**config.mk**
```make
export PLATFORM = ihp-sg13g2
export DESIGN_NAME = int_to_dlfloat16_pipe
export DESIGN_NICKNAME = d
export VERILOG_FILES = /design/src/rtl/int_to_dlfloat16_pipe.sv
export SDC_FILE = /design/constraint.sdc
export NUM_CORES = 1
export LEC_CHECK = 0
export ABC_AREA = 1
export BUFFER_PORTS_ARGS = -buffer_cell sg13g2_buf_4
export CORE_ASPECT_RATIO = 2
export CORE_MARGIN = 18
export CORE_UTILIZATION = 40
export CTS_BUF_LIST = sg13g2_buf_16
export DETAILED_ROUTE_END_ITERATION = 10
export GPL_ROUTABILITY_DRIVEN = 0
export GPL_TIMING_DRIVEN = 0
export SLEW_MARGIN = 20
export SYNTH_ARGS = -nofsm -noshare
export SYNTH_HDL_FRONTEND = slang
export SYNTH_SLANG_ARGS = --single-unit
```
**constraint.sdc**
```tcl
create_clock -name clk -period 5.55 [get_ports clk]
set_input_delay 0.8325 -clock clk [delete_from_list [all_inputs] [get_ports clk]]
set_output_delay 0.8325 -clock clk [all_outputs]
set_load 0.02 [all_outputs]
```
**src/rtl/int_to_dlfloat16_pipe.sv**
```systemverilog
// Multi-lane two-stage integer to DLFloat16 (1/6/9, bias 31) converter with
// valid/ready flow control, RNE/RTZ rounding, saturation and per-lane flags.
module int_to_dlfloat16_pipe #(
    parameter int         INT_WIDTH = 32,
    parameter int         LANES     = 2,
    parameter logic [3:0] ENA_CODE  = 4'b0111
) (
    input  logic                         clk,
    input  logic                         rst,
    input  logic                         in_valid,
    output logic                         in_ready,
    input  logic [3:0]                   ena,
    input  logic                         signed_mode,
    input  logic                         rnd_mode,
    input  logic [LANES*INT_WIDTH-1:0]   in_int,
    output logic                         out_valid,
    input  logic                         out_ready,
    output logic [LANES*16-1:0]          float_out,
    output logic [LANES*5-1:0]           exceptions
);

    localparam int PW = (INT_WIDTH > 1) ? $clog2(INT_WIDTH) : 1;
    localparam int FW = INT_WIDTH + 10;

    logic                                s1_valid_q, s1_valid_d;
    logic                                s1_conv_q, s1_conv_d;
    logic                                s1_rtz_q, s1_rtz_d;
    logic [LANES-1:0]                    s1_sign_q, s1_sign_d;
    logic [LANES-1:0][INT_WIDTH-1:0]     s1_mag_q, s1_mag_d;
    logic [LANES-1:0][PW-1:0]            s1_pos_q, s1_pos_d;
    logic                                out_valid_q, out_valid_d;
    logic [LANES*16-1:0]                 float_q, float_d;
    logic [LANES*5-1:0]                  exc_q, exc_d;
    logic                                s2_free;

    function automatic logic [INT_WIDTH:0] split_sign(input logic [INT_WIDTH-1:0] x,
                                                      input logic sm);
        logic neg;
        neg = sm && x[INT_WIDTH-1];
        return {neg, neg ? -x : x};
    endfunction

    function automatic logic [PW-1:0] lead_one(input logic [INT_WIDTH-1:0] m);
        logic [PW-1:0] p;
        p = '0;
        for (int unsigned i = 0; i < INT_WIDTH; i++) begin
            if (m[i]) p = PW'(i);
        end
        return p;
    endfunction

    // Returns {flags[4:0], float[15:0]} for one lane.
    function automatic logic [20:0] pack_lane(input logic                 sign,
                                              input logic [INT_WIDTH-1:0] mag,
                                              input logic [PW-1:0]        pos,
                                              input logic                 rtz);
        logic [FW-1:0] frac;
        logic [8:0]    mant;
        logic          g, s, inc;
        logic [9:0]    mant_r;
        logic [7:0]    bexp;
        logic [15:0]   f;
        logic [4:0]    fl;
        // Left-justify so the leading one falls off the top; what remains is mantissa, G, sticky.
        frac   = FW'({mag, 11'b0} << (8'(INT_WIDTH - 1) - 8'(pos)));
        mant   = frac[FW-1 -: 9];
        g      = frac[FW-10];
        s      = |frac[FW-11:0];
        inc    = !rtz && g && (s || mant[0]);
        mant_r = {1'b0, mant} + {9'd0, inc};
        bexp   = 8'(pos) + 8'd31 + {7'd0, mant_r[9]};
        f      = {sign, bexp[5:0], mant_r[8:0]};
        fl     = {1'b0, g | s, 3'b000};
        if (bexp > 8'd63 || (bexp == 8'd63 && mant_r[8:0] == 9'd511)) begin
            f  = {sign, 6'd63, 9'd510};
            fl = 5'b01100;
        end
        if (mag == '0) begin
            f  = '0;
            fl = '0;
        end
        return {fl, f};
    endfunction

    assign s2_free  = !out_valid_q || out_ready;
    assign in_ready = !s1_valid_q || s2_free;

    always_comb begin
        s1_valid_d = s1_valid_q;
        s1_conv_d  = s1_conv_q;
        s1_rtz_d   = s1_rtz_q;
        s1_sign_d  = s1_sign_q;
        s1_mag_d   = s1_mag_q;
        s1_pos_d   = s1_pos_q;
        if (in_ready) s1_valid_d = in_valid;
        if (in_valid && in_ready) begin
            s1_conv_d = (ena == ENA_CODE);
            s1_rtz_d  = rnd_mode;
            for (int unsigned k = 0; k < LANES; k++) begin
                {s1_sign_d[k], s1_mag_d[k]} = split_sign(in_int[k*INT_WIDTH +: INT_WIDTH],
                                                         signed_mode);
                s1_pos_d[k] = lead_one(s1_mag_d[k]);
            end
        end
    end

    always_comb begin
        out_valid_d = out_valid_q;
        float_d     = float_q;
        exc_d       = exc_q;
        if (s2_free) out_valid_d = s1_valid_q;
        if (s2_free && s1_valid_q) begin
            for (int unsigned k = 0; k < LANES; k++) begin
                if (s1_conv_q) begin
                    {exc_d[k*5 +: 5], float_d[k*16 +: 16]} =
                        pack_lane(s1_sign_q[k], s1_mag_q[k], s1_pos_q[k], s1_rtz_q);
                end else begin
                    exc_d[k*5 +: 5]     = '0;
                    float_d[k*16 +: 16] = '0;
                end
            end
        end
    end

    always_ff @(posedge clk) begin
        if (rst) begin
            s1_valid_q  <= 1'b0;
            s1_conv_q   <= 1'b0;
            s1_rtz_q    <= 1'b0;
            s1_sign_q   <= '0;
            s1_mag_q    <= '0;
            s1_pos_q    <= '0;
            out_valid_q <= 1'b0;
            float_q     <= '0;
            exc_q       <= '0;
        end else begin
            s1_valid_q  <= s1_valid_d;
            s1_conv_q   <= s1_conv_d;
            s1_rtz_q    <= s1_rtz_d;
            s1_sign_q   <= s1_sign_d;
            s1_mag_q    <= s1_mag_d;
            s1_pos_q    <= s1_pos_d;
            out_valid_q <= out_valid_d;
            float_q     <= float_d;
            exc_q       <= exc_d;
        end
    end

    assign out_valid  = out_valid_q;
    assign float_out  = float_q;
    assign exceptions = exc_q;

endmodule

```
==> qor.csv, run 1 <==
metric;value;unit
WL/cell;27.1;um
Crit. End Element;register;
Worst-Margin Slew;577;ps
Final min period;3430;ps
Metal4 usage;2.75;%
HPWL after DPL;43100;um
first-pass GRT wire length;74600;um
Post-CTS Repair Setup Buffers;0;
Yosys cell types;35;
ranking of synthesized cells by area;dfrbpq_1, nand2_1, o21ai_1;
drt pass-1 iters;4;
sw frac;22.9;%
Critical Path Source Type;input pin;
GRT busiest layer;Metal2;
placed cell areas;20700;um2
Row Count;78;
largest area contributor in the netlist;dfrbpq_1;
Slowest cell on crit path;nand4_1;
Tapcells;0;
Max Slew Vio Count;0;
r2r startpoint;s1_pos_q[6];
GRT Total Usage;11.0;%
crit share post-route;61.8;%
Max VDD drop;7.66;mV
#FFs+latches synth;114;
Die W;184;um
CTS Hold Bufs;0;
vias in the first global route;10500;
GR Overflow Total;0;
via count;11500;
TritonCTS Buffers;49;
Final Skew;11.7;ps
max-cap violation count;0;
Bufs on Longest Clock Path;3;
fin area;23000;um2
failing checks;fanout limit;
CTS clk-pin slew, worst paths;20;ps
Setup CP Type;in -> reg;
Metal2 Use GR;31.6;%
Slew HR;77.0;%
Setup violations, final;0;
Most common cell on crit path;nor2_2;
Pwr Density;150;nW/um2
Chip Height;333;um
Setup TNS;0;ps
yosys warns;1;
CP arrival;3580;ps
final hold violations;0;
# diodes;0;
Fin Hold WS;291;ps
CP cell instances;buf_4 > nor2_2 > nand3_1 > nor2_2 > nand4_1 > nand2b_2 > nor2_2 > nand2_2 > nor2_2 > nand3_1 > nor2_2 > nand2_2 > nor2_2 > nand4_1 > nor3_2 > nand4_1 > nor3_2 > nor2_1 > xnor2_1 > nand3_1 > nor3_1 > a21oi_1;
Root Buffer;buf_16;
Syn Inst Count;1484;
R2R setup slack;2150;ps
Max Fclk;292;MHz
Main synth FF type;dfrbpq_1;
pin count of the biggest net entering global routing;17;
post-CTS resize count;0;
sequential element share of the synthesized area;31.7;%
CP max FO;4;
Clk pwr share;49.5;%
clk sinks;114;
worst hold path class;reg -> reg;
RSZ-0062 raised after global routing;false;
synthesized area per cell;11.9;um2
cell-internal power;2.65;mW
CTS HTree Levels;5;
max-fanout violation count;1;
worst hold start;s1_sign_q[0];
Yosys top cell area share;31.7;%
CP max stage delay;230;ps
Routed Antenna Nets;0;
Metal4 WL;7460;um
Post-Syn Area;17600;um2
Metal3 Routed Length;15500;um
CTS tree;built;
WL final;50400;um
switching pwr;0.788;mW
multi-input logic area;10400;um2
LEAKAGE;1410;nW
DR iter-0 viols;987;
Core ar.;43600;um2
Layout Nets;1920;
share of layout cells above drive strength 1;12.0;%
Starting Density;40.4;%
critical path launch point;in_int[0];
status;complete, but fails checks;
fill count;2658;
Metal2 Routed Length;27400;um
Logic pwr share;15.8;%
IO Port Bufs;108;
worst skew pair latency;290;ps
die footprint;61300;um2
area grow syn2layout;30.3;%
I/O pins;118;
initial antenna violation count;0;
Flop pwr share;34.8;%
CP required;5700;ps
DR vias/cell;6.20;
Remaining DRCs;0;
grt Metal3 use;12.0;%
Finished Core Util;52.7;%
FF/Latch Area;5580;um2
## final cells by class
class                      count  share of cell area, %
multi-input combinational   1133                   45.2
sequential                   114                   24.3
clock buffer                  49                   9.68
timing repair buffer         191                   9.46
buffer                        96                   3.87
tie                          122                   3.86
inverter                     139                   3.30
clock inverter                14                  0.332
## state kept, by name (all words and copies together), names as in the netlist
register,count
s1_conv_q,1
float_out,32
s1_pos_q,10
s1_mag_q,64
s1_valid_q,1
s1_sign_q,2
exceptions,2
s1_rtz_q,1
out_valid,1
## cells by family (layout without fill, tap and decap cells)
| logic type | Yosys count | in the layout | synth area share, % |
|---|---|---|---|
| compound gates | 429 | 429 | 22.7 |
| xor+xnor | 53 | 53 | 4.37 |
| buf+inv | 235 | 489 | 9.35 |
| flops | 114 | 114 | 31.7 |
| mux | 22 | 22 | 2.27 |
| other cells | 2 | 122 | 0.0824 |
| simple gates | 629 | 629 | 29.6 |
## cells in the final DEF, fill, tap and decap left out, types with 2 or more instances in the layout
master,Yosys,routed
buf_4,1,109
a21oi_2,2,2
a21o_1,8,8
nand2b_1,57,57
nand2_2,15,15
or2_1,2,2
inv_1,138,152
xor2_1,12,12
nand2b_2,3,3
nor3_2,4,4
buf_8,7,7
nand3_1,67,67
nand3b_1,2,2
nor3_1,11,11
tielo,1,8
buf_1,70,153
mux2_1,22,22
dfrbpq_1,114,114
o21ai_1,218,218
a21oi_1,179,179
tiehi,1,114
nor2_1,89,89
buf_16,1,50
nor2_2,15,15
nor4_1,20,20
and3_1,3,3
a221oi_1,5,5
and2_1,18,18
nand4_1,21,21
nor2b_1,10,10
a22oi_1,17,17
xnor2_1,41,41
buf_2,17,17
nand2_1,292,292
## critical path: cells and delay by family
family | cells | cell delay [ps]
buffers and inverters | 1 | 70
and+or+nand+nor | 19 | 2390
xor gates and xnor gates | 1 | 190
AOI/OAI and AO/OA | 1 | 110
## cells in the mapped netlist (11+ instances only)
| cell | number |
|---|---|
| mux2_1 | 22 |
| buf_2 | 17 |
| nor4_1 | 20 |
| inv_1 | 138 |
| nor3_1 | 11 |
| xnor2_1 | 41 |
| a22oi_1 | 17 |
| nand2b_1 | 57 |
| nand2_1 | 292 |
| nand4_1 | 21 |
| a21oi_1 | 179 |
| nand2_2 | 15 |
| o21ai_1 | 218 |
| nor2_1 | 89 |
| buf_1 | 70 |
| dfrbpq_1 | 114 |
| and2_1 | 18 |
| xor2_1 | 12 |
| nor2_2 | 15 |
| nand3_1 | 67 |
## path summary, 6_finish.rpt
path	cells after the start	to
setup / recovery	22	s1_pos_q[3]
hold / removal	2	s1_sign_q[0]
setup reg to reg	23	float_out[29]
hold reg to reg	2	s1_sign_q[0]
## power by group through the flow
stage / Combinational [mW] / Clock, mW / Sequential (mW)
2_1_floorplan: 0.353 / 0 / 1.19
5_1_grt: 0.597 / 1.76 / 1.20
6_report: 0.542 / 1.70 / 1.20
4_1_cts: 0.534 / 1.71 / 1.20
3_5_place_dp: 0.531 / 0 / 1.20
3_3_place_gp: 0.501 / 0 / 1.20
## routing by layer
metal | part of all wire [%] | up-vias
Metal1 | - | 5659
Metal2 | 54 | 5154
Metal3 | 31 | 702
Metal4 | 15 | 12
Metal5 | 0.091 | -
## metrics by stage
| stage | cells | total power [mW] | setup WS [ps] |
|---|---|---|---|
| 5_1_grt | 1858 | 3.56 | 1830 |
| 6_report | 1858 | 3.44 | 2120 |
| 4_1_cts | 1858 | 3.45 | 2190 |
| 2_1_floorplan | 1604 | 1.55 | 2490 |
| 3_3_place_gp | 1712 | 1.70 | 1950 |
| 3_5_place_dp | 1795 | 1.74 | 1890 |
Note: power is estimated with default switching activity, not from simulation.
==> inputs of run 2 (changes only) <==
==> constraint.sdc (replaced) <==
create_clock -name clk -period 2.95 [get_ports clk]
set_input_delay 0.4425 -clock clk [delete_from_list [all_inputs] [get_ports clk]]
set_output_delay 0.4425 -clock clk [all_outputs]
set_load 0.02 [all_outputs]
==> run 2 against run 1 <==
The run ends with fanout limit, setup timing unresolved. Flip-flop and latch count unchanged. Cell count increased by 3.4%. Register-to-register slack got worse by 2000 ps. First-iteration DRC count rose by 12%. Die area stayed put. Core utilization grew 1.7 points. Combinational power is 96% higher. Routed wire length up 2.8%. Sequential share of layout area is 0.75 points lower. Critical endpoint is now s1_pos_q[0]. Largest cell class unchanged. Global-route usage hardly changed.
==> qor.csv, run 2 (same netlist as run 1, synthesis figures left out) <==
metric;value;unit;change
status;complete, but fails checks;;
failing checks;fanout limit, setup timing;;
RSZ-0062 raised after global routing;true;;
Power Total;6.52;mW;+89%
Reg with most FFs;s1_mag_q;;
final hold violations;0;;unchanged
area grow syn2layout;34.5;%;
Starting Density;40.4;%;unchanged
worst slack, placed;-399;ps;-2280 ps
most frequent cells in the layout;nand2_1, o21ai_1, buf_1;;
max-cap violation count;0;;unchanged
Slew HR;77.6;%;+0.57 points
Final Skew;11.5;ps;-0.238 ps
clk sinks;114;;unchanged
Setup violations, final;6;;+6
Max VDD drop;14.2;mV;+85%
Final min period;3060;ps;
Core ar.;43600;um2;unchanged
commonest non-fill, non-tap cell in the layout;nand2_1;;
Pwr Density;275;nW/um2;+83%
share of layout cells above drive strength 1;14.4;%;+2.4 points
GR Overflow Total;0;;unchanged
worst skew pair latency;300;ps;about the same
TritonCTS Buffers;49;;unchanged
Remaining DRCs;0;;unchanged
Layout Nets;1983;;+3.3%
Root Buffer;buf_16;;
Layout Cells excl Fill;1921;;+3.4%
vias in the first global route;10500;;+0.15%
CTS HTree Levels;5;;unchanged
LEAKAGE;1380;nW;-2.6%
WL/cell;26.9;um;-0.61%
Max Fclk;327;MHz;
DR iter-0 viols;1107;;+12%
worst hold start;s1_sign_q[0];;
# diodes;0;;unchanged
worst hold path class;reg -> reg;;
Tapcells;0;;unchanged
Routed Antenna Nets;0;;unchanged
GRT Total Usage;11.0;%;+0.038 points
CP max stage delay;210;ps;-20 ps
Most common cell on crit path;nand2_2;;
via count;11900;;+3.6%
max-fanout violation count;1;;unchanged
Slowest cell on crit path;nor3_2;;
WL final;51800;um;+2.8%
Critical Path Source Type;input pin;;
Worst-Margin Slew;563;ps;-14.2 ps
Die W;184;um;unchanged
I/O pins;118;;unchanged
r2r startpoint;s1_pos_q[7];;
Crit. End Element;register;;
CTS tree;built;;
pin count of the biggest net entering global routing;17;;unchanged
crit share post-route;104;%;
Bufs on Longest Clock Path;3;;unchanged
Setup WS post-layout;-105;ps;-2230 ps
Placed Cells;1795;;unchanged
Metal2 Routed Length;28000;um;+2.1%
CP required;3110;ps;-2590 ps
IO Port Bufs;108;;unchanged
first-pass GRT wire length;74900;um;+0.43%
initial antenna violation count;0;;unchanged
Row Count;78;;unchanged
Chip Height;333;um;unchanged
Metal4 WL;7870;um;+5.5%
Max Slew Vio Count;0;;unchanged
drt pass-1 iters;4;;unchanged
DR vias/cell;6.22;;+0.24%
critical path launch point;in_int[3];;
Setup CP Type;in -> reg;;
HPWL after DPL;43100;um;unchanged
CP max FO;4;;unchanged
Metal3 Routed Length;15900;um;+2.8%
CTS clk-pin slew, worst paths;20;ps;about the same
max reg flops;64;;unchanged
CP arrival;3210;ps;-370 ps
die footprint;61300;um2;unchanged
run 2: cell count changes in the layout (fill, tap and decap cells not counted), sizes merged:
| cell | before | now |
|---|---|---|
| buf | 336 | 399 |
run 2: final cells by class:
cell class	instances	area, um2
sequential	114	5580
timing repair buffer	254	2760
tie	122	885
multi-input combinational	1133	10500
clock inverter	14	76.2
buffer	96	891
fill	2619	19900
inverter	139	766
clock buffer	49	2220
run 2: final timing paths:
kind	depth (start not counted)	endpoint	slack (ps)
max reg2reg	21	float_out[29]	110
min reg2reg	2	s1_sign_q[0]	290
max	27	s1_pos_q[0]	-110
min	2	s1_sign_q[0]	290
run 2: worst max-delay path, delay by kind of cell:
| family | cells | cell delay (ps) |
|---|---|---|
| compound gates | 1 | 60 |
| buf+inv | 4 | 340 |
| simple gates | 22 | 2360 |
run 2: through the flow:
stage          util [%]  hold slack (ps)  area (um2)  setup TNS (ps)
3_5_place_dp       47.4              288       20700           -7090
6_report           54.3              291       23700            -322
3_3_place_gp       46.0              279       20000           -2310
4_1_cts            52.8              294       23000               0
2_1_floorplan         -              265       18500               0
5_1_grt            54.3              279       23700           -2040
run 2: what timing repair did:
item	4_1_cts	5_1_grt
pin swaps	2	49
hold buffers	0	0
setup buffers	5	59
resized for setup	14	47
hold endpoints to repair	0	0
setup endpoints to repair	17	29
run 2: power by group:
part	internal, mW	total [mW]	switching [mW]
clock	2.41	3.21	0.791
combinational	0.402	1.06	0.657
sequential	2.20	2.25	0.0535
run 2: layer usage:
layer   track usage, %  vias to the layer above  share of wire (%)
Metal1               -                     5790                  -
Metal2            31.8                     5386                 54
Metal3            11.9                      753                 31
Metal4            2.76                       18                 15
Metal5               0                        -              0.068
